The PDK used here is IHP SG13G2 with a modified .lib file: the timing, capacitance and power values were changed, while the .lef, .gds and wire RC files are unchanged. All results below are for the modified .lib, and differ from what the original PDK gives.

$ cat config.mk
export PLATFORM = ihp-sg13g2
export DESIGN_NAME = i2s_tx_serializer
export DESIGN_NICKNAME = d
export VERILOG_FILES = /design/src/rtl/audio_pkg.sv /design/src/rtl/i2s_clk_gen.sv /design/src/rtl/i2s_tx_serializer.sv
export SDC_FILE = /design/constraint.sdc
export NUM_CORES = 1
export LEC_CHECK = 0
export ABC_AREA = 0
export BUFFER_PORTS_ARGS = -buffer_cell sg13g2_buf_2
export CAP_MARGIN = 30
export CORE_ASPECT_RATIO = 1.1
export CORE_MARGIN = 20
export CORE_UTILIZATION = 57
export DETAILED_ROUTE_END_ITERATION = 10
export LIB_FILES = /design/modified/sg13g2_stdcell_typ_1p20V_25C.lib
export PLACE_DENSITY = 0.81
export SLEW_MARGIN = 20
export SYNTH_ARGS = -nofsm -noshare
export SYNTH_HDL_FRONTEND = slang
export SYNTH_SLANG_ARGS = --single-unit
$ cat constraint.sdc
create_clock -name clk1000 -period 1.4 [get_ports clk1000]
set_input_delay 0.21 -clock clk1000 [delete_from_list [all_inputs] [get_ports clk1000]]
set_output_delay 0.21 -clock clk1000 [all_outputs]
set_load 0.01 [all_outputs]
$ cat src/rtl/audio_pkg.sv
// Shared audio definitions: default serializer geometry and the stereo
// sample pair carried from the sample source to the I2S transmitter.
package audio_pkg;

   // Default serializer geometry
   localparam int AUDIO_MCLK_DIV   = 8;   // system clocks per MCLK period
   localparam int AUDIO_BCLK_RATIO = 4;   // MCLK periods per BCLK period
   localparam int AUDIO_SAMPLE_W   = 24;  // sample width in bits
   localparam int AUDIO_SLOT_W     = 32;  // BCLKs per channel slot

   // One stereo sample pair, two's complement, captured together
   typedef struct packed {
      logic [AUDIO_SAMPLE_W-1:0] left;
      logic [AUDIO_SAMPLE_W-1:0] right;
   } stereo_pair_t;

endpackage

$ cat src/rtl/i2s_clk_gen.sv
// I2S clock generator: owns the BCLK phase counter and derives MCLK, BCLK
// and a one-cycle strobe marking each BCLK falling edge. While en_i is low
// the phase is parked at zero and both clocks are held low.
module i2s_clk_gen
   import audio_pkg::*;
#(
   parameter int MCLK_DIV   = AUDIO_MCLK_DIV,
   parameter int BCLK_RATIO = AUDIO_BCLK_RATIO
) (
   input  logic clk_i,
   input  logic rst_ni,
   input  logic en_i,
   output logic mclk_o,
   output logic bclk_o,
   output logic bclk_fall_o
);

   localparam int            P      = MCLK_DIV * BCLK_RATIO;
   localparam int            PW     = (P > 1) ? $clog2(P) : 1;
   localparam logic [PW-1:0] P_LAST = PW'(P - 1);

   logic [PW-1:0] p_q;
   logic [PW-1:0] p_d;
   logic          mclk_q;
   logic          mclk_d;
   logic          bclk_q;
   logic          bclk_d;
   logic          wrap_s;

   assign wrap_s      = (p_q == P_LAST);
   // The falling edge of BCLK is the cycle in which the phase wraps to zero
   assign bclk_fall_o = en_i & wrap_s;
   assign mclk_o      = mclk_q;
   assign bclk_o      = bclk_q;

   // Next phase, plus the clock levels that the next phase implies so the
   // registered clocks line up exactly with the phase register
   always_comb begin
      p_d    = p_q;
      mclk_d = 1'b0;
      bclk_d = 1'b0;
      if (en_i) begin
         if (wrap_s) begin
            p_d = '0;
         end else begin
            p_d = p_q + PW'(1);
         end
         mclk_d = ((int'(p_d) % MCLK_DIV) >= (MCLK_DIV / 2));
         bclk_d = (int'(p_d) >= (P / 2));
      end else begin
         p_d = '0;
      end
   end

   // Phase counter and glitch-free registered clock outputs
   always_ff @(posedge clk_i or negedge rst_ni) begin
      if (!rst_ni) begin
         p_q    <= '0;
         mclk_q <= 1'b0;
         bclk_q <= 1'b0;
      end else begin
         p_q    <= p_d;
         mclk_q <= mclk_d;
         bclk_q <= bclk_d;
      end
   end

endmodule

$ cat src/rtl/i2s_tx_serializer.sv
// Stereo I2S transmitter. Accepts left/right pairs through a valid/ready
// stream into a one-entry holding register, loads a frame-wide shift
// register at every frame boundary and shifts it out MSB first with
// standard I2S timing (LRCLK leads each slot's MSB by one BCLK). A frame
// boundary with nothing held sends silence and pulses underrun.
// Optional build macro: I2S_TX_UNDERRUN_CNT_EN adds a saturating 16-bit
// underrun_cnt output.
module i2s_tx_serializer
   import audio_pkg::*;
#(
   parameter int MCLK_DIV   = AUDIO_MCLK_DIV,
   parameter int BCLK_RATIO = AUDIO_BCLK_RATIO,
   parameter int SAMPLE_W   = AUDIO_SAMPLE_W,
   parameter int SLOT_W     = AUDIO_SLOT_W
) (
   input  logic                clk1000,
   input  logic                cpu_reset0,
   input  logic                en,
   input  logic                s_valid,
   output logic                s_ready,
   input  logic [SAMPLE_W-1:0] s_left,
   input  logic [SAMPLE_W-1:0] s_right,
   output logic                i2s_tx_mclk,
   output logic                i2s_tx_clk,
   output logic                i2s_tx_sync,
   output logic                i2s_tx_tx,
`ifdef I2S_TX_UNDERRUN_CNT_EN
   output logic [15:0]         underrun_cnt,
`endif
   output logic                underrun
);

   localparam int            FRAME_W = 2 * SLOT_W;
   localparam int            BW      = $clog2(FRAME_W);
   localparam logic [BW-1:0] B_LAST  = BW'(FRAME_W - 1);

   // Place each sample left-justified in its slot, zero padded below
   function automatic logic [FRAME_W-1:0] pack_frame(input stereo_pair_t pair);
      logic [FRAME_W-1:0] frame;
      frame                        = '0;
      frame[FRAME_W-1 -: SAMPLE_W] = pair.left;
      frame[SLOT_W-1 -: SAMPLE_W]  = pair.right;
      return frame;
   endfunction

   // LRCLK is high from the last bit of the left slot to the second-last
   // bit of the right slot, so it changes one BCLK ahead of each MSB
   function automatic logic in_right_slot(input logic [BW-1:0] b);
      return (int'(b) >= (SLOT_W - 1)) && (int'(b) <= (FRAME_W - 2));
   endfunction

   logic               bclk_fall_s;
   logic               load_s;
   logic               accept_s;
   stereo_pair_t       pair_s;

   logic [BW-1:0]      b_q;
   logic [BW-1:0]      b_d;
   logic [FRAME_W-1:0] shift_q;
   logic [FRAME_W-1:0] shift_d;
   stereo_pair_t       hold_q;
   stereo_pair_t       hold_d;
   logic               hold_full_q;
   logic               hold_full_d;
   logic               s_ready_q;
   logic               s_ready_d;
   logic               tx_q;
   logic               tx_d;
   logic               sync_q;
   logic               sync_d;
   logic               underrun_q;
   logic               underrun_d;

   i2s_clk_gen #(
      .MCLK_DIV   (MCLK_DIV),
      .BCLK_RATIO (BCLK_RATIO)
   ) u_clk_gen (
      .clk_i       (clk1000),
      .rst_ni      (cpu_reset0),
      .en_i        (en),
      .mclk_o      (i2s_tx_mclk),
      .bclk_o      (i2s_tx_clk),
      .bclk_fall_o (bclk_fall_s)
   );

   assign pair_s   = {s_left, s_right};
   // Ready comes straight from the holding-register state, never from s_valid
   assign accept_s = s_valid & s_ready_q;
   assign load_s   = bclk_fall_s & (b_q == B_LAST);

   assign s_ready     = s_ready_q;
   assign i2s_tx_tx   = tx_q;
   assign i2s_tx_sync = sync_q;
   assign underrun    = underrun_q;

   // Bit counter, shift register, holding register and registered outputs
   always_comb begin
      b_d         = b_q;
      shift_d     = shift_q;
      hold_d      = hold_q;
      hold_full_d = hold_full_q;
      underrun_d  = 1'b0;

      if (!en) begin
         b_d     = B_LAST;
         shift_d = '0;
      end else if (bclk_fall_s) begin
         if (load_s) begin
            b_d = '0;
            if (hold_full_q) begin
               shift_d     = pack_frame(hold_q);
               hold_full_d = 1'b0;
            end else begin
               shift_d    = '0;
               underrun_d = 1'b1;
            end
         end else begin
            b_d     = b_q + BW'(1);
            shift_d = {shift_q[FRAME_W-2:0], 1'b0};
         end
      end else begin
         b_d     = b_q;
         shift_d = shift_q;
      end

      // A pair accepted on the load edge is kept for the next frame; the
      // load above already decided from the old (empty) state
      if (accept_s) begin
         hold_d      = pair_s;
         hold_full_d = 1'b1;
      end else begin
         hold_d = hold_q;
      end

      s_ready_d = ~hold_full_d;
      tx_d      = en & shift_d[FRAME_W-1];
      sync_d    = en & in_right_slot(b_d);
   end

   // State and output registers, all cleared by the asynchronous reset
   always_ff @(posedge clk1000 or negedge cpu_reset0) begin
      if (!cpu_reset0) begin
         b_q         <= B_LAST;
         shift_q     <= '0;
         hold_q      <= '0;
         hold_full_q <= 1'b0;
         s_ready_q   <= 1'b1;
         tx_q        <= 1'b0;
         sync_q      <= 1'b0;
         underrun_q  <= 1'b0;
      end else begin
         b_q         <= b_d;
         shift_q     <= shift_d;
         hold_q      <= hold_d;
         hold_full_q <= hold_full_d;
         s_ready_q   <= s_ready_d;
         tx_q        <= tx_d;
         sync_q      <= sync_d;
         underrun_q  <= underrun_d;
      end
   end

`ifdef I2S_TX_UNDERRUN_CNT_EN
   logic [15:0] cnt_q;
   logic [15:0] cnt_d;

   assign underrun_cnt = cnt_q;

   // Saturating underrun counter, stepping together with the underrun pulse
   always_comb begin
      if (underrun_d && (cnt_q != 16'hFFFF)) begin
         cnt_d = cnt_q + 16'd1;
      end else begin
         cnt_d = cnt_q;
      end
   end

   // Underrun counter register, cleared only by reset
   always_ff @(posedge clk1000 or negedge cpu_reset0) begin
      if (!cpu_reset0) begin
         cnt_q <= 16'd0;
      end else begin
         cnt_q <= cnt_d;
      end
   end
`endif

endmodule

$ cat ihp-sg13g2_excerpts/config.mk
# From ihp-sg13g2/config.mk (excerpt)
# A value set with ?= is a default, which the design's own settings replace.
export DONT_USE_CELLS += \
sg13g2_lgcp_1 \
sg13g2_sighold \
sg13g2_slgcp_1 \
sg13g2_dfrbp_2
export MIN_ROUTING_LAYER    ?= Metal2
export MAX_ROUTING_LAYER    ?= Metal5
$ cat ihp-sg13g2_excerpts/tech.lef
# From ihp-sg13g2/lef/sg13g2_tech.lef (excerpt)
LAYER Metal2
  TYPE ROUTING ;
  DIRECTION VERTICAL ;
  PITCH 0.48 ;
  WIDTH 0.20 ;
END Metal2
LAYER Metal3
  TYPE ROUTING ;
  DIRECTION HORIZONTAL ;
  PITCH 0.42 ;
  WIDTH 0.20 ;
END Metal3
LAYER Metal4
  TYPE ROUTING ;
  DIRECTION VERTICAL ;
  PITCH 0.48 ;
  WIDTH 0.20 ;
END Metal4
LAYER Metal5
  TYPE ROUTING ;
  DIRECTION HORIZONTAL ;
  PITCH 0.42 ;
  WIDTH 0.20 ;
END Metal5
# From ihp-sg13g2/lef/sg13g2_stdcell.lef (excerpt)
SITE CoreSite
  CLASS CORE ;
  SIZE 0.48 BY 3.78 ;
END CoreSite
$ cat ihp-sg13g2_excerpts/setRC.tcl
# From ihp-sg13g2/setRC.tcl (excerpt)
# kohm/um and pF/um, for estimates until the routed wires are extracted.
set_layer_rc -layer Metal2 -resistance 2.53519E-03 -capacitance 1.69121E-04
set_layer_rc -layer Metal3 -resistance 1.54329E-03 -capacitance 1.82832E-04
set_layer_rc -layer Metal4 -resistance 6.31424E-04 -capacitance 1.66454E-04
set_layer_rc -layer Metal5 -resistance 6.84051E-04 -capacitance 8.57431E-05
set_wire_rc -signal -resistance 2.07259E-03 -capacitance 1.73072E-04
set_wire_rc -clock -resistance 2.48603E-03 -capacitance 1.44812E-04
$ cat ihp-sg13g2_excerpts/modified/cells.lib
/* modified .lib (not the original values) */
/* Excerpt of the modified library that the flow read. Cells: for some kinds of gate, the type with
   the most instances after synthesis of run 1. It also covers part of the worst setup path after
   layout of run 1. Delay tables are given for some arcs of that path, cut to the rows and columns
   near its slews and loads. Of an arc's conditions, only those that set its delay on the path are
   kept. Further tables are examples, with their first few index points only. Other cells,
   attributes and tables are omitted. */
/* /design/modified/sg13g2_stdcell_typ_1p20V_25C.lib (modified) */
library (sg13g2_stdcell_typ_1p20V_25C) {
  delay_model : table_lookup;
  capacitive_load_unit (1,pf);
  leakage_power_unit : "1pW";
  time_unit : "1ns";
  voltage_unit : "1V";
  input_threshold_pct_fall : 50;
  input_threshold_pct_rise : 50;
  nom_voltage : 1.2;
  output_threshold_pct_fall : 50;
  output_threshold_pct_rise : 50;
  slew_lower_threshold_pct_fall : 20;
  slew_lower_threshold_pct_rise : 20;
  slew_upper_threshold_pct_fall : 80;
  slew_upper_threshold_pct_rise : 80;
  power_lut_template (POWER_7x7ds1) {
    variable_1 : input_transition_time;
    variable_2 : total_output_net_capacitance;
  }
  lu_table_template (TIMING_DELAY_7x7ds1) {
    variable_1 : input_net_transition;
    variable_2 : total_output_net_capacitance;
  }
  power_lut_template (passive_POWER_7x1ds1) {
    variable_1 : input_transition_time;
  }
  cell (sg13g2_a21oi_1) {
    area : 9.072;
    cell_leakage_power : 105.319;
    pin (Y) {
      direction : "output";
      function : "!((A1*A2)+B1)";
      timing () {
        related_pin : "A2";
        timing_sense : negative_unate;
        timing_type : combinational;
        cell_fall (TIMING_DELAY_7x7ds1) {
          index_1 ("0.0186, 0.0966, 0.174");
          index_2 ("0.001, 0.0234");
          values ( \
            "0.0441637, 0.139625", \
            "0.0732505, 0.177339", \
            "0.0923705, 0.210002" \
          );
        }
      }
    }
    pin (A1) {
      direction : "input";
      capacitance : 0.00370712;
    }
    pin (A2) {
      direction : "input";
      capacitance : 0.00375087;
    }
    pin (B1) {
      direction : "input";
      capacitance : 0.0035403;
    }
  }
  cell (sg13g2_a22oi_1) {
    area : 10.8486;
    pin (Y) {
      direction : "output";
      function : "!((A1*A2)+(B1*B2))";
      timing () {
        related_pin : "A2";
        timing_sense : negative_unate;
        timing_type : combinational;
        when : "(A1 * B1)";
        cell_rise (TIMING_DELAY_7x7ds1) {
          index_1 ("0.0186, 0.0966, 0.174");
          index_2 ("0.001, 0.0234, 0.039");
          values ( \
            "0.0620053, 0.194092, 0.284458", \
            "0.0923516, 0.228211, 0.319136", \
            "0.111348, 0.256851, 0.348451" \
          );
        }
      }
    }
    pin (A1) {
      direction : "input";
      capacitance : 0.00381744;
    }
    pin (A2) {
      direction : "input";
      capacitance : 0.0038077;
    }
    pin (B1) {
      direction : "input";
      capacitance : 0.00373658;
    }
    pin (B2) {
      direction : "input";
      capacitance : 0.00370893;
    }
  }
  cell (sg13g2_and4_1) {
    area : 14.5152;
    cell_leakage_power : 208.115;
    pin (X) {
      direction : "output";
      function : "(A*B*C*D)";
      timing () {
        related_pin : "A";
        timing_sense : positive_unate;
        timing_type : combinational;
        cell_rise (TIMING_DELAY_7x7ds1) {
          index_1 ("0.0186, 0.0966, 0.174");
          index_2 ("0.001, 0.0234, 0.039");
          values ( \
            "0.106956, 0.184851, 0.227685", \
            "0.135228, 0.213768, 0.256526", \
            "0.158319, 0.237721, 0.280764" \
          );
        }
      }
    }
    pin (A) {
      direction : "input";
      capacitance : 0.00248826;
    }
    pin (B) {
      direction : "input";
      capacitance : 0.00262058;
    }
    pin (C) {
      direction : "input";
      capacitance : 0.00261575;
    }
    pin (D) {
      direction : "input";
      capacitance : 0.00262411;
    }
  }
  cell (sg13g2_buf_1) {
    area : 7.2576;
    cell_leakage_power : 135.69;
    pin (X) {
      direction : "output";
      function : "A";
      timing () {
        related_pin : "A";
        timing_sense : positive_unate;
        timing_type : combinational;
        cell_fall (TIMING_DELAY_7x7ds1) {
          index_1 ("0.0186, 0.0966, 0.174");
          index_2 ("0.0234, 0.039, 0.0648");
          values ( \
            "0.0819972, 0.108508, 0.152128", \
            "0.108023, 0.134585, 0.178239", \
            "0.124233, 0.150877, 0.194647" \
          );
        }
      }
    }
    pin (A) {
      direction : "input";
      capacitance : 0.00215022;
    }
  }
  cell (sg13g2_dfrbpq_1) {
    area : 48.9888;
    cell_leakage_power : 929.139;
    pin (Q) {
      direction : "output";
      function : "IQ";
      timing () {
        related_pin : "CLK";
        timing_sense : non_unate;
        timing_type : rising_edge;
        cell_fall (TIMING_DELAY_7x7ds1) {
          index_1 ("0.0186, 0.0966, 0.174");
          index_2 ("0.001, 0.0234");
          values ( \
            "0.120342, 0.163112", \
            "0.149677, 0.192545", \
            "0.169398, 0.212243" \
          );
        }
      }
    }
    pin (CLK) {
      direction : "input";
      capacitance : 0.00337901;
      internal_power () {
        rise_power (passive_POWER_7x1ds1) {
          index_1 ("0.0186, 0.0966");
          values ( \
            "0.0196633, 0.0189757" \
          );
        }
      }
    }
    pin (D) {
      direction : "input";
      capacitance : 0.00173194;
    }
    pin (RESET_B) {
      direction : "input";
      capacitance : 0.00620573;
    }
    ff (IQ,IQN) {
      clear : "RESET_B'";
      clocked_on : "CLK";
      next_state : "D";
    }
  }
  cell (sg13g2_inv_1) {
    area : 5.4432;
    cell_leakage_power : 107.735;
    pin (Y) {
      direction : "output";
      function : "!(A)";
      timing () {
        related_pin : "A";
        timing_sense : negative_unate;
        timing_type : combinational;
        cell_rise (TIMING_DELAY_7x7ds1) {
          index_1 ("0.0186, 0.0966");
          index_2 ("0.001, 0.0234, 0.039");
          values ( \
            "0.0287906, 0.118856, 0.179392", \
            "0.0557668, 0.178331, 0.241279" \
          );
        }
      }
    }
    pin (A) {
      direction : "input";
      capacitance : 0.00295347;
    }
  }
  cell (sg13g2_mux2_1) {
    area : 18.144;
    cell_leakage_power : 270.973;
    pin (X) {
      direction : "output";
      function : "(!S*A0)+(S*A1)";
      timing () {
        related_pin : "A0";
        timing_sense : positive_unate;
        timing_type : combinational;
        cell_rise (TIMING_DELAY_7x7ds1) {
          index_1 ("0.0186, 0.0966");
          index_2 ("0.001, 0.0234, 0.039");
          values ( \
            "0.0894269, 0.169364, 0.21961", \
            "0.129626, 0.209939, 0.260294" \
          );
        }
      }
      internal_power () {
        related_pin : "S";
        rise_power (POWER_7x7ds1) {
          index_1 ("0.0186, 0.0966, 0.174");
          index_2 ("0.001, 0.0234");
          values ( \
            "0.0143413, 0.0149426", \
            "0.014197, 0.0147678", \
            "0.0141477, 0.0146067" \
          );
        }
      }
    }
    pin (A0) {
      direction : "input";
      capacitance : 0.00328105;
    }
    pin (A1) {
      direction : "input";
      capacitance : 0.00340384;
    }
    pin (S) {
      direction : "input";
      capacitance : 0.00595937;
    }
  }
  cell (sg13g2_nand2_1) {
    area : 7.2576;
    cell_leakage_power : 130.805;
    pin (Y) {
      direction : "output";
      function : "!(A*B)";
      timing () {
        related_pin : "A";
        timing_sense : negative_unate;
        timing_type : combinational;
        cell_rise (TIMING_DELAY_7x7ds1) {
          index_1 ("0.0186, 0.0966");
          index_2 ("0.001, 0.0234");
          values ( \
            "0.0263529, 0.100758", \
            "0.0506985, 0.150235" \
          );
        }
      }
    }
    pin (A) {
      direction : "input";
      capacitance : 0.00363627;
    }
    pin (B) {
      direction : "input";
      capacitance : 0.00375243;
    }
  }
  cell (sg13g2_nor2_1) {
    area : 7.2576;
    cell_leakage_power : 132.678;
    pin (Y) {
      direction : "output";
      function : "!(A+B)";
      timing () {
        related_pin : "A";
        timing_sense : negative_unate;
        timing_type : combinational;
        cell_rise (TIMING_DELAY_7x7ds1) {
          index_1 ("0.0186, 0.0966");
          index_2 ("0.001, 0.0234, 0.039");
          values ( \
            "0.0360752, 0.148709, 0.225919", \
            "0.0564251, 0.175474, 0.252944" \
          );
        }
      }
    }
    pin (A) {
      direction : "input";
      capacitance : 0.00377044;
    }
    pin (B) {
      direction : "input";
      capacitance : 0.00361963;
    }
  }
  cell (sg13g2_o21ai_1) {
    area : 9.072;
    cell_leakage_power : 164.632;
    pin (Y) {
      direction : "output";
      function : "!((A1+A2)*B1)";
      timing () {
        related_pin : "A1";
        timing_sense : negative_unate;
        timing_type : combinational;
        cell_rise (TIMING_DELAY_7x7ds1) {
          index_1 ("0.0186, 0.0966, 0.174");
          index_2 ("0.001, 0.0234, 0.039");
          values ( \
            "0.0955833, 0.319787, 0.473307", \
            "0.136348, 0.366126, 0.520051", \
            "0.162854, 0.405784, 0.560273" \
          );
        }
      }
      internal_power () {
        related_pin : "B1";
        rise_power (POWER_7x7ds1) {
          index_1 ("0.0186, 0.0966, 0.174");
          index_2 ("0.001, 0.0234");
          values ( \
            "0.00336597, 0.0043867", \
            "0.00306115, 0.00391759", \
            "0.00335585, 0.00363008" \
          );
        }
      }
    }
    pin (A1) {
      direction : "input";
      capacitance : 0.00428187;
    }
    pin (A2) {
      direction : "input";
      capacitance : 0.00424256;
    }
    pin (B1) {
      direction : "input";
      capacitance : 0.00407623;
    }
  }
  cell (sg13g2_or2_1) {
    area : 9.072;
    cell_leakage_power : 186.13;
    pin (X) {
      direction : "output";
      function : "(A+B)";
      timing () {
        related_pin : "A";
        timing_sense : positive_unate;
        timing_type : combinational;
        cell_fall (TIMING_DELAY_7x7ds1) {
          index_1 ("0.0186, 0.0966");
          index_2 ("0.001, 0.0234");
          values ( \
            "0.103856, 0.176261", \
            "0.136739, 0.210065" \
          );
        }
      }
    }
    pin (A) {
      direction : "input";
      capacitance : 0.00316;
    }
    pin (B) {
      direction : "input";
      capacitance : 0.00294031;
    }
  }
  cell (sg13g2_or4_1) {
    area : 14.5152;
    pin (X) {
      direction : "output";
      function : "(A+B+C+D)";
      timing () {
        related_pin : "B";
        timing_sense : positive_unate;
        timing_type : combinational;
        cell_fall (TIMING_DELAY_7x7ds1) {
          index_1 ("0.0186, 0.0966");
          index_2 ("0.001, 0.0234, 0.039");
          values ( \
            "0.203084, 0.300449, 0.346634", \
            "0.232793, 0.330334, 0.376722" \
          );
        }
      }
    }
    pin (A) {
      direction : "input";
      capacitance : 0.00331245;
    }
    pin (B) {
      direction : "input";
      capacitance : 0.00319635;
    }
    pin (C) {
      direction : "input";
      capacitance : 0.00315442;
    }
    pin (D) {
      direction : "input";
      capacitance : 0.00304933;
    }
  }
  cell (sg13g2_xnor2_1) {
    area : 14.5152;
    cell_leakage_power : 179.186;
    pin (Y) {
      direction : "output";
      function : "!(A^B)";
      timing () {
        related_pin : "A";
        timing_sense : non_unate;
        timing_type : combinational;
        cell_rise (TIMING_DELAY_7x7ds1) {
          index_1 ("0.0186, 0.0966, 0.174");
          index_2 ("0.001, 0.0234");
          values ( \
            "0.070171, 0.240475", \
            "0.1057, 0.281972", \
            "0.127771, 0.317813" \
          );
        }
      }
    }
    pin (A) {
      direction : "input";
      capacitance : 0.00668993;
    }
    pin (B) {
      direction : "input";
      capacitance : 0.00605509;
    }
  }
}
Results with the modified .lib:
Yosys cells after proc, flatten, opt, wreduce, memory -nomap -nowiden. Index checks and enable logic that the tools add are counted.

Equality and inequality tests: 3. Reductions and logical operators: 1. $mul: 0. Div/mod/pow operators: 0. Bitwise logic cells: 6. Order comparisons: 4. Multiplexer cells: 20. Add/subtract/negate cells: 2. Shift-type cells: 0.

Operators with widths (count): $mux W64 (4); $mux W6 (3); $mux W5 (3); $mux W1 (10); $add A6 B1 Y6 const B (1); $eq A6 B6 Y1 const B (1); $ge A6 B5 Y1 const B (1); $le A6 B6 Y1 const B (1); $add A5 B1 Y5 const B (1); $and A1 B1 Y1 (5); $eq A5 B5 Y1 const B (1); $ge A5 B5 Y1 const B (1); $ge A3 B3 Y1 const B (1); $ne A2 B1 Y1 const B (1); $logic_and A1 B1 Y1 (1); $not A1 Y1 (1).

ROM bits: 0. Memories: 0. Flip-flop bits (word level): 130. Memory bits (writable): 0. Output and inout bits: 6. Bits in latches: 0.

Longest topological paths before layout. Gate-level depths: netlist of run 1.

Word-level depth: 9. Depth in mapped cells: 7. Depth with buffers taken out: 4.

Modules after synthesis. A second synthesis of run 1 with hierarchy kept.

Cells, all modules: 646. Area total of the unflattened synthesis: 11087.8 µm².

By module, submodules not included: i2s_tx_serializer (times used 1, cells an instance 627, area each 10697.7 µm², sequential area each 5927.6 µm²); i2s_clk_gen (times used 1, cells an instance 19, area each 390.1 µm², sequential area each 244.9 µm²).

Least setup slack after synthesis of run 1. No wires, ideal clock.

Path kind: register to register. Start: register u_clk_gen.p_q[2]. End: register sync_q (netlist: i2s_tx_sync). Required time: 1303 ps. Slack: 200 ps. Clock period less this slack: 1200 ps. Cell stages (with the launch flop): 5. Arrival: 1102 ps. Buffers on the path: 0. Cells stage by stage: dfrbpq_1 > nand4_1 > o21ai_1 > nand3_1 > a21oi_1.

Cells in the longest elaborated chain, start to end: 9. Elaborated cells between the ends (all ways): 10. Classes of those cells: order compare (2); eq/ne (1); mux (3); bitwise (3); reduce/logical (1).

RTL lines: start: declaration (line i2s_clk_gen.sv:22) `logic [PW-1:0] p_q;`; start signal: assignment (line i2s_clk_gen.sv:62) `p_q <= p_d;`; $eq A5 B5 Y1 (*) (line i2s_clk_gen.sv:30) `assign wrap_s = (p_q == P_LAST);`; $and A1 B1 Y1 (*) (line i2s_clk_gen.sv:32) `assign bclk_fall_o = en_i & wrap_s;`; $and A1 B1 Y1 (line i2s_tx_serializer.sv:89) `assign load_s = bclk_fall_s & (b_q == B_LAST);`; $mux W6 (line i2s_tx_serializer.sv:108) `if (load_s) begin`; $mux W6 (*) (line i2s_tx_serializer.sv:107) `end else if (bclk_fall_s) begin`; $mux W6 (*) (line i2s_tx_serializer.sv:104) `if (!en) begin`; $ge A6 B5 Y1 / $le A6 B6 Y1 (equally long branches) (line i2s_tx_serializer.sv:49) `return (int'(b) >= (SLOT_W - 1)) && (int'(b) <= (FRAME_W - 2));`; $logic_and A1 B1 Y1 (*) (line i2s_tx_serializer.sv:49); $and A1 B1 Y1 (*) (line i2s_tx_serializer.sv:137) `sync_d = en & in_right_slot(b_d);`; net sync_d (line i2s_tx_serializer.sv:70) `logic sync_d;`; end signal: assignment (line i2s_tx_serializer.sv:158) `sync_q <= sync_d;`; end: declaration (line i2s_tx_serializer.sv:69) `logic sync_q;`.

Mark *: on every way through the listed nets, which the timed path passes. The rest lies on a longest branch. A chain may end at the register's enable or synchronous reset.

Final worst setup path of run 1.
Start: register b_q[3]. End: register shift_q[40].

Cells in the longest elaborated chain, start to end: 5.

RTL lines: start: declaration (line i2s_tx_serializer.sv:57) `logic [BW-1:0] b_q;`; start signal: assignment (line i2s_tx_serializer.sv:143) `b_q <= B_LAST;`; start signal: assignment (line i2s_tx_serializer.sv:152) `b_q <= b_d;`; $eq A6 B6 Y1 (line i2s_tx_serializer.sv:89); $and A1 B1 Y1 (line i2s_tx_serializer.sv:89); $mux W64 (line i2s_tx_serializer.sv:108); $mux W64 (line i2s_tx_serializer.sv:107); $mux W64 (line i2s_tx_serializer.sv:104); end signal: assignment (line i2s_tx_serializer.sv:153) `shift_q <= shift_d;`; end: declaration (line i2s_tx_serializer.sv:59) `logic [FRAME_W-1:0] shift_q;`.

Every way passes these cells. The select of a mux whose other input is x is not followed.

Use of the excerpt's cells after synthesis of run 1.
Cells by type: dfrbpq_1 (count 126, area of all instances 6172.6 µm²); o21ai_1 (count 63, area of all instances 571.5 µm²); a21oi_1 (count 50, area of all instances 453.6 µm²); mux2_1 (count 48, area of all instances 870.9 µm²); a22oi_1 (count 47, area of all instances 509.9 µm²); buf_1 (count 30, area of all instances 217.7 µm²); nand2_1 (count 16, area of all instances 116.1 µm²); nor2_1 (count 15, area of all instances 108.9 µm²); xnor2_1 (count 7, area of all instances 101.6 µm²); or2_1 (count 4, area of all instances 36.3 µm²); inv_1 (count 4, area of all instances 21.8 µm²); and4_1 (count 1, area of all instances 14.5 µm²); or4_1 (count 1, area of all instances 14.5 µm²); other types (11) (count 40, area of all instances 393.7 µm²); total (count 452, area of all instances 9603.7 µm²).

Slew, load and delay along the final worst setup path of run 1. With extracted wires. A load is pins plus wire; the timer also models wire resistance, so a delay can differ from the table's value at that load.

Path kind: register to register. Clock arrival at the launching flip-flop: 0.3032 ns.

Arcs: dfrbpq_1 (pins CLK -> Q, transitions rise -> fall, input wire delay 0.0000 ns, input slew 0.0293 ns, load 0.0219 pF, cell delay 0.1641 ns, output arrival 0.4673 ns); or4_1 (pins B -> X, transitions fall -> fall, input wire delay 0.0002 ns, input slew 0.0583 ns, load 0.0135 pF, cell delay 0.2725 ns, output arrival 0.7400 ns); or2_1 (pins A -> X, transitions fall -> fall, input wire delay 0.0002 ns, input slew 0.0844 ns, load 0.0211 pF, cell delay 0.1972 ns, output arrival 0.9374 ns); buf_1 (pins A -> X, transitions fall -> fall, input wire delay 0.0001 ns, input slew 0.0919 ns, load 0.0449 pF, cell delay 0.1426 ns, output arrival 1.0801 ns); buf_1 (pins A -> X, transitions fall -> fall, input wire delay 0.0008 ns, input slew 0.1093 ns, load 0.0370 pF, cell delay 0.1335 ns, output arrival 1.2144 ns); a22oi_1 (pins A2 -> Y, transitions fall -> rise, input wire delay 0.0004 ns, input slew 0.0913 ns, load 0.0080 pF, cell delay 0.1324 ns, output arrival 1.3472 ns); a21oi_1 (pins A2 -> Y, transitions rise -> fall, input wire delay 0.0001 ns, input slew 0.1098 ns, load 0.0039 pF, cell delay 0.0901 ns, output arrival 1.4374 ns).

Arrival: 1.4374 ns. Required time: 1.6072 ns. Slack: 0.1698 ns.

Results with the modified .lib:
==> run_results.csv, run 1 <==
group,metric,value,unit
outcome,status,"finished with violations",
outcome,violations,"max-fanout violations",
layout,drive_gt1_share,20.6,%
synthesis,synth_top_area_cell,"dfrbpq_1",
layout,stdcell_count,603,
sta,rsz0062_at_grt,"no",
critical_path,end_kind,"register",
sta,clock.fmax,813,MHz
clock_network,cts_tree,"done",
clock_network,cts.sinks,126,
critical_path,cp.buffers_inverters,2,
floorplan,io-pin-count,58,
clock_network,htree_num_levels,5,
route,firstDrtPassIters,4,
route,vias,4059,
clock_network,cts_setup_buffers,0,
placement,port_buffers,57,
sta,period_share,87.9,%
power_and_ir_drop,pwr_density_cell,1260,nW/um^2
route,drc_errors,0,
sta,skew,0.00623,ns
route,antenna_left,0,
critical_path,setup.worst_path.class,"reg -> reg",
clock_network,root_buffer,"buf_4",
sta,setup_viol,0,
power_and_ir_drop,finalPower,14.4,mW
route,vias_per_cell,6.73,
grt,grt_max_degree,17,
power_and_ir_drop,max-vdd-ir-drop,0.0156,V
sta,drv_fanout,1,
synthesis,avgSynthCellArea,21.3,sq um
clock_network,numCtsBuffers,49,
placement,place_area,10500,sq um
clock_network,clkTransAtPathRegs,0.03,ns
power_and_ir_drop,cellLeakagePower,624,nW
grt,grt_pass1_wl,27500,microns
critical_path,startpoint_type,"register",
route,drtIter0Drc,246,
flow_run,cap_violations,0,
sta,fin_ws,0.170,ns
clock_network,clk_latency,0.30,ns
synthesis,synth_top_area_share,64.3,%
sta,hold_viol_final,0,
placement,place_ws,0.177,ns
grt,metal2_usage,22.2,%
critical_path,cp_cell_sequence,"or4_1 -> or2_1 -> buf_1 -> buf_1 -> a22oi_1 -> a21oi_1",
layout,nets,655,
floorplan,dieArea,28800,sq um
floorplan,die_x,164,microns
synthesis,netlist_instances,452,
sta,slew_violations,0,
floorplan,nWellTaps,0,
grt,grt_remaining_overflow,0,
clock_network,ctsHoldBuffers,0,
layout,syn_to_final_growth,18.5,%
grt,grt_use_metal4,0,%
synthesis,synthTopCellsByArea,"dfrbpq_1, mux2_1, o21ai_1",
clock_network,cts_resized,0,
placement,dpl.hpwl,12300,microns
layout,fill_cells,706,
clock_network,cts.path.max_buffers,3,
grt,grtUsagemetal3,11.8,%
synthesis,yosys_warnings,1,
critical_path,crit_top_cell,"buf_1",
synthesis,syn-num-nets,504,
route,wire_per_inst,28.4,microns
worst_hold_path,hold_class,"in -> async",
floorplan,dieHeight,176,microns
synthesis,synth.most_common_cell,"dfrbpq_1",
placement,gp_congestion,0.491,
floorplan,rows,35,
critical_path,slowest_delay,0.27,ns
grt,grt.busiest_layer,"Metal2",
sta,relSlewSlack,89.9,%
synthesis,ys_seq_elements,126,
layout,design_area,11400,sq um
critical_path,crit_required,1.61,ns
synthesis,synth.distinct_cells,24,
grt,antenna_found_initial,0,
critical_path,path_max_fanout,8,
synthesis,synthFlopType,"dfrbpq_1",
grt,grt_use_total,8.23,%
critical_path,path_delay_family,"simple AND/OR/NAND/NOR gates",
synthesis,netlist_area,9610,sq um
floorplan,start_util,58.9,%
critical_path,cp_slowest_cell,"or4_1",
layout,n_antenna_cell,0,
floorplan,core,16300,sq um
sta,worst_slew_pin_slew,0.252,ns
sta,fin_crit,1.23,ns
route,routed_wl,17100,microns
critical_path,arrival,1.44,ns
sta,tns,0,ns
synthesis,yosysSeqAreaShare,64.3,%
grt,grt_pass1_vias,4187,
placement,placed_cells,552,
synthesis,synth_common_cells,"dfrbpq_1, o21ai_1, a21oi_1",
final timing paths:
check / startpoint / to / slack, ns / depth (start not counted)
max: b_q[3] / shift_q[40] / 0.17 / 6
max reg2reg: b_q[3] / shift_q[40] / 0.17 / 6
min: cpu_reset0 / b_q[0] / 0.08 / 1
max in group asynchronous: cpu_reset0 / underrun / 0.90 / 3
min reg2reg: hold_full_q / underrun / 0.25 / 1
min in group clk1000: s_left[12] / hold_q[36] / 0.08 / 2
area by class of cell:
class | instances | area, sq um | area share (%)
clock buffers | 51 | 885 | 7.78
inverters | 4 | 21.8 | 0.191
multi-input cells | 285 | 3130 | 27.5
flip-flops and latches | 126 | 6170 | 54.2
repair buffers | 137 | 1170 | 10.3
metal layers:
| layer | up-vias | routed length, microns |
|---|---|---|
| Metal1 | 2049 | - |
| Metal2 | 1903 | 9680 |
| Metal3 | 107 | 6970 |
| Metal4 | 0 | 461 |
| Metal5 | - | 0 |
cells by family (layout without fill, tap and decap cells):
kind of cell,after synthesis,count (layout),share of synthesized area [%]
DFF,126,126,64.3
and+or+nand+nor,66,66,5.89
xor gates and xnor gates,9,9,1.36
AOI/OAI and AO/OA,162,162,16.2
buffers and inverters,41,192,3.16
muxes,48,48,9.07
layout by cell type, fill, tap and decap left out, drive strengths merged, types with 2 or more instances in the layout:
cell,instances
mux2,48
nor2b,2
buf,188
nor4,2
xor2,2
nand3,4
nand2,17
a22oi,47
inv,4
nor3,5
nor2,15
xnor2,7
or2,4
nand2b,12
a21oi,50
nand4,2
o21ai,63
dfrbpq,126
a21o,2
through the flow:
step	util (%)	hold slack (ns)
after floorplan	-	0.207
after global placement	64.3	0.225
after detailed placement	64.3	0.237
after CTS	69.7	0.0707
after global routing	69.7	0.0546
final	69.7	0.0821
power by group:
part / internal (mW) / switching [mW]
registers: 9.92 / 0.242
logic: 0.605 / 0.333
clock network: 2.18 / 1.09
total: 12.7 / 1.66
registers in the layout (all words and copies together) (netlist names):
| name | flops |
|---|---|
| hold_full_q | 1 |
| u_clk_gen.bclk_o | 1 |
| b_q | 6 |
| underrun | 1 |
| i2s_tx_sync | 1 |
| hold_q | 48 |
| u_clk_gen.p_q | 4 |
| s_ready | 1 |
| shift_q | 63 |
No activity file was read; power rests on OpenSTA's default activity.
==> inputs of run 2 (changes only) <==
--- a/config.mk
+++ b/config.mk
@@ -6,7 +6,7 @@
 export NUM_CORES = 1
 export LEC_CHECK = 0
 export ABC_AREA = 0
-export BUFFER_PORTS_ARGS = -buffer_cell sg13g2_buf_2
+export BUFFER_PORTS_ARGS = -buffer_cell sg13g2_buf_4
 export CAP_MARGIN = 30
 export CORE_ASPECT_RATIO = 1.1
 export CORE_MARGIN = 20
Results with the modified .lib:
==> run 2 against run 1 <==
Effect of this change:
- the run still ends with max-fanout violations unresolved
- clock power barely moved
- die area stayed put
- combinational power is 4.2% higher
- critical path depth unchanged
- global-route usage is essentially flat
- highest routed layer unchanged
- wire length rose by 0.44%
==> run_results.csv, run 2 (synthesized netlist as in run 1, its figures left out) <==
group,metric,value,unit
outcome,status,"finished with violations",
outcome,violations,"max-fanout violations",
layout,syn_to_final_growth,21.6,%
flow_run,cap_violations,0,
critical_path,arrival,1.46,ns
placement,port_buffers,57,
route,drtIter0Drc,237,
layout,n_antenna_cell,0,
sta,hold-worst-slack,0.0750,ns
critical_path,setup.worst_path.class,"reg -> reg",
critical_path,startpoint_type,"register",
clock_network,cts_tree,"done",
worst_hold_path,hold_class,"in -> async",
grt,grt_max_degree,17,
clock_network,numCtsBuffers,49,
route,wl_metal4,577,microns
clock_network,htree_num_levels,5,
layout,final_cell_mix,"dfrbpq_1, buf_4, buf_1, o21ai_1, a21oi_1",
layout,layout_commonest_cell,"dfrbpq_1",
sta,tns,0,ns
sta,clock.fmax,794,MHz
floorplan,rows,35,
floorplan,core,16300,sq um
floorplan,die_x,164,microns
layout,reg_top3,"shift_q (63), hold_q (48), b_q (6)",
grt,grt_use_total,8.26,%
layout,largest_reg_flops,63,
placement,dpl.hpwl,12400,microns
critical_path,crit_required,1.60,ns
layout,design_area,11700,sq um
layout,drive_gt1_share,20.1,%
power_and_ir_drop,cellLeakagePower,604,nW
route,highest_layer,"Metal4",
sta,period_share,90.0,%
route,wire_per_inst,28.4,microns
route,routed_wl,17200,microns
layout,nets,658,
sta,worst_slew_pin_slew,0.245,ns
sta,setup_viol,0,
sta,hold_viol_final,0,
grt,grt_pass1_wl,27700,microns
sta,relSlewSlack,90.2,%
grt,grt_remaining_overflow,0,
power_and_ir_drop,pwr_density_cell,1230,nW/um^2
route,drc_errors,0,
sta,drv_fanout,1,
sta,fin_crit,1.26,ns
placement,gp_congestion,0.492,
clock_network,clk_latency,0.30,ns
floorplan,io-pin-count,58,
route,firstDrtPassIters,4,
route,vias_per_cell,6.67,
sta,slew_violations,0,
layout,stdcell_count,606,
placement,place_area,10800,sq um
grt,antenna_found_initial,0,
floorplan,start_util,58.9,%
layout,fill_cells,679,
placement,placed_cells,554,
route,wl_metal2,9630,microns
sta,skew,0.00585,ns
clock_network,clkTransAtPathRegs,0.03,ns
floorplan,nWellTaps,0,
floorplan,dieArea,28800,sq um
clock_network,cts.sinks,126,
clock_network,ctsHoldBuffers,0,
power_and_ir_drop,max-vdd-ir-drop,0.0126,V
route,antenna_left,0,
floorplan,dieHeight,176,microns
clock_network,root_buffer,"buf_4",
critical_path,end_kind,"register",
route,route.metal3.wl,6980,microns
grt,grt_pass1_vias,4253,
route,vias,4041,
layout,max_flop_register,"shift_q",
critical_path,path_max_fanout,8,
sta,rsz0062_at_grt,"no",
clock_network,cts.path.max_buffers,3,
-- run 2: cell types whose count changed in the layout (fill, tap and decap cells not counted) --
cell / change
buf_8: -2
buf_1: +5
buf_4: +56
buf_2: -56
-- run 2: cell type report --
| class | instances | area (sq um) | area share, % |
|---|---|---|---|
| sequential | 126 | 6170 | 52.9 |
| inverter | 4 | 21.8 | 0.186 |
| timing repair buffer | 140 | 1470 | 12.6 |
| multi-input combinational | 285 | 3130 | 26.8 |
| clock buffer | 51 | 885 | 7.58 |
-- run 2: repair_timing --
action / 4_1_cts / 5_1_grt
setup endpoints to repair: 0 / 2
resized for setup: 0 / 0
setup buffers: 0 / 1
-- run 2: path summary, 6_finish.rpt --
kind / start / to / slack, ns / depth (start not counted)
max: b_q[3] / shift_q[22] / 0.14 / 6
min: cpu_reset0 / hold_q[46] / 0.08 / 1
max reg2reg: b_q[3] / shift_q[22] / 0.14 / 6
min reg2reg: hold_full_q / underrun / 0.24 / 1
max in group asynchronous: cpu_reset0 / shift_q[21] / 0.90 / 3
min in group clk1000: s_left[13] / hold_q[37] / 0.09 / 2
-- run 2: metrics by stage --
step / total power [mW] / setup WS, ns / utilization (%)
detailed placement: 11.2 / 0.129 / 66.1
global route: 14.7 / 0.0548 / 71.6
floorplan: 10.8 / 0.200 / -
CTS: 14.4 / 0.120 / 71.5
finish: 14.4 / 0.140 / 71.6
global placement: 11.2 / 0.212 / 66.1
-- run 2: critical path, cell delays in order, from the launching register on --
cell and delay (ns):
dfrbpq_1 0.16, or4_1 0.27, or2_1 0.24, buf_1 0.13, buf_1 0.12, a22oi_1 0.13
a21oi_1 0.10
-- run 2: per-layer routing --
metal   track usage [%]  vias to the layer above
Metal1                -                     2050
Metal2             21.8                     1882
Metal3             12.2                      109
Metal4           0.0471                        0
Metal5                0                        -
-- run 2: power by group --
group / switching (mW) / internal, mW
clock network: 1.08 / 2.17
logic: 0.329 / 0.648
registers: 0.248 / 9.92
total: 1.66 / 12.7
==> inputs of run 3 (changes only) <==
--- a/config.mk
+++ b/config.mk
@@ -10,10 +10,11 @@
 export CAP_MARGIN = 30
 export CORE_ASPECT_RATIO = 1.1
 export CORE_MARGIN = 20
-export CORE_UTILIZATION = 57
+export CORE_UTILIZATION = 59
+export CTS_BUF_LIST = sg13g2_buf_8
 export DETAILED_ROUTE_END_ITERATION = 10
 export LIB_FILES = /design/modified/sg13g2_stdcell_typ_1p20V_25C.lib
-export PLACE_DENSITY = 0.81
+export PLACE_DENSITY = 0.83
 export SLEW_MARGIN = 20
 export SYNTH_ARGS = -nofsm -noshare
 export SYNTH_HDL_FRONTEND = slang
Results with the modified .lib:
==> run 3 against run 2 <==
Effect of this change:
- the run still ends with max-fanout violations unresolved
- power grew 8.6%
- flip-flop and latch count is the same
- sequential power is essentially flat
- wire length grew 4.5%
- utilization grew 5.2 points
- global-route usage grew 0.61 points
- critical path depth is the same
- combinational power grew 0.8%
- register-to-register slack lost 0.08 ns
- sequential share of layout area shrank 1.3 points
- via count grew 3.4%
- worst hold slack gained 0.11 ns
- largest cell class unchanged
- highest routed layer is now Metal5
==> run_results.csv, run 3 (synthesized netlist as in run 1, its figures left out) <==
group,metric,value,unit
layout,drive_gt1_share,20.0,%
sta,hold_viol_final,0,
critical_path,crit_required,1.51,ns
clock_network,cts.path.max_buffers,3,
route,routed_wl,18000,microns
floorplan,die_x,162,microns
critical_path,cp_slowest_cell,"nand4_1",
flow_run,cap_violations,0,
route,drc_errors,0,
route,firstDrtPassIters,5,
power_and_ir_drop,finalPower,15.6,mW
clock_network,clkTransAtPathRegs,0.02,ns
floorplan,dieArea,28100,sq um
clock_network,htree_num_levels,5,
power_and_ir_drop,max-vdd-ir-drop,0.0289,V
floorplan,start_util,61.5,%
critical_path,setup.worst_path.class,"reg -> reg",
route,vias_per_cell,6.90,
floorplan,nWellTaps,0,
clock_network,clk_latency,0.22,ns
route,vias,4177,
layout,reg_top3,"shift_q (63), hold_q (48), b_q (6)",
clock_network,cts_resized,0,
sta,setup_viol,0,
placement,gp_congestion,0.500,
sta,fin_crit,1.34,ns
route,wire_per_inst,29.7,microns
grt,antenna_found_initial,0,
critical_path,slowest_delay,0.23,ns
critical_path,path_max_fanout,8,
sta,drv_fanout,1,
power_and_ir_drop,cellLeakagePower,529,nW
layout,syn_to_final_growth,24.7,%
grt,grt_remaining_overflow,0,
outcome,violations,"max-fanout violations",
critical_path,cp.buffers_inverters,2,
critical_path,arrival,1.45,ns
critical_path,path_delay_family,"simple AND/OR/NAND/NOR gates",
floorplan,rows,34,
worst_hold_path,hold_class,"in -> reg",
route,antenna_left,0,
outcome,status,"finished with violations",
sta,period_share,95.6,%
floorplan,dieHeight,174,microns
placement,port_buffers,57,
critical_path,cp_cell_sequence,"nand4_1 -> nor2_1 -> buf_2 -> buf_1 -> o21ai_1 -> a21oi_1",
clock_network,cts.sinks,126,
route,highest_layer,"Metal5",
clock_network,cts_tree,"done",
route,route.metal3.wl,7330,microns
power_and_ir_drop,pwr_density_cell,1310,nW/um^2
layout,nets,657,
sta,skew,0.00750,ns
route,wl_metal2,9590,microns
layout,final_cell_mix,"dfrbpq_1, buf_1, o21ai_1, buf_4, buf_8",
layout,layout_commonest_cell,"dfrbpq_1",
sta,hold-worst-slack,0.180,ns
critical_path,end_kind,"register",
layout,n_antenna_cell,0,
sta,fin_ws,0.0610,ns
route,wl_metal4,1020,microns
layout,largest_reg_flops,63,
grt,grt_pass1_vias,4317,
grt,grt_max_degree,17,
grt,grt_pass1_wl,28700,microns
sta,slew_violations,0,
sta,worst_slew_pin_slew,0.253,ns
sta,relSlewSlack,89.9,%
clock_network,ctsHoldBuffers,0,
sta,clock.fmax,747,MHz
layout,fill_cells,557,
placement,dpl.hpwl,12200,microns
placement,place_ws,0.139,ns
sta,tns,0,ns
route,drtIter0Drc,257,
critical_path,startpoint_type,"register",
layout,max_flop_register,"shift_q",
clock_network,numCtsBuffers,49,
grt,grt_use_total,8.87,%
clock_network,root_buffer,"buf_8",
floorplan,core,15600,sq um
sta,rsz0062_at_grt,"no",
floorplan,io-pin-count,58,
clock_network,cts_setup_buffers,0,
[run 3: cell count changes in the layout (fill, tap and decap cells not counted), sizes merged]
cell	before	now
buf	191	188
inv	4	6
[run 3: metal layers]
layer   track usage (%)  up-vias
Metal5                0        -
Metal3             12.9      173
Metal1                -     2050
Metal4            0.271        7
Metal2             23.5     1947
[run 3: through the flow]
step                util [%]  instances  cell area, sq um
global route            76.7        605             12000
CTS                     76.7        605             12000
floorplan                  -        452              9610
detailed placement      69.2        554             10800
finish                  76.7        605             12000
global placement        69.2        554             10800
[run 3: worst register-to-register path: stages (launching register included)]
cell and delay, ns:
dfrbpq_1 0.19, nand4_1 0.23, nor2_1 0.23, buf_2 0.14, buf_1 0.15, o21ai_1 0.19, a21oi_1 0.11
[run 3: power breakdown]
group	total (mW)	switching [mW]	internal [mW]
Sequential	10.2	0.235	9.94
Combinational	0.985	0.337	0.647
Clock	4.48	1.26	3.21
[run 3: final cells by class]
type / instances / area [sq um] / area share, %
clock buffer: 49 / 1160 / 9.65
clock inverter: 2 / 10.9 / 0.0909
multi-input combinational: 285 / 3130 / 26.1
timing repair buffer: 139 / 1480 / 12.4
inverter: 4 / 21.8 / 0.182
sequential: 126 / 6170 / 51.6
[run 3: final timing paths]
| check | to | slack [ns] | cells after the start | from |
|---|---|---|---|---|
| worst min register to register | underrun | 0.24 | 1 | hold_full_q |
| worst min-delay path | hold_q[44] | 0.18 | 2 | s_left[20] |
| max in group asynchronous | shift_q[23] | 0.80 | 3 | cpu_reset0 |
| worst max-delay path | shift_q[30] | 0.06 | 6 | u_clk_gen.p_q[2] |
| worst max register to register | shift_q[30] | 0.06 | 6 | u_clk_gen.p_q[2] |
| min in group asynchronous | shift_q[60] | 0.24 | 2 | cpu_reset0 |
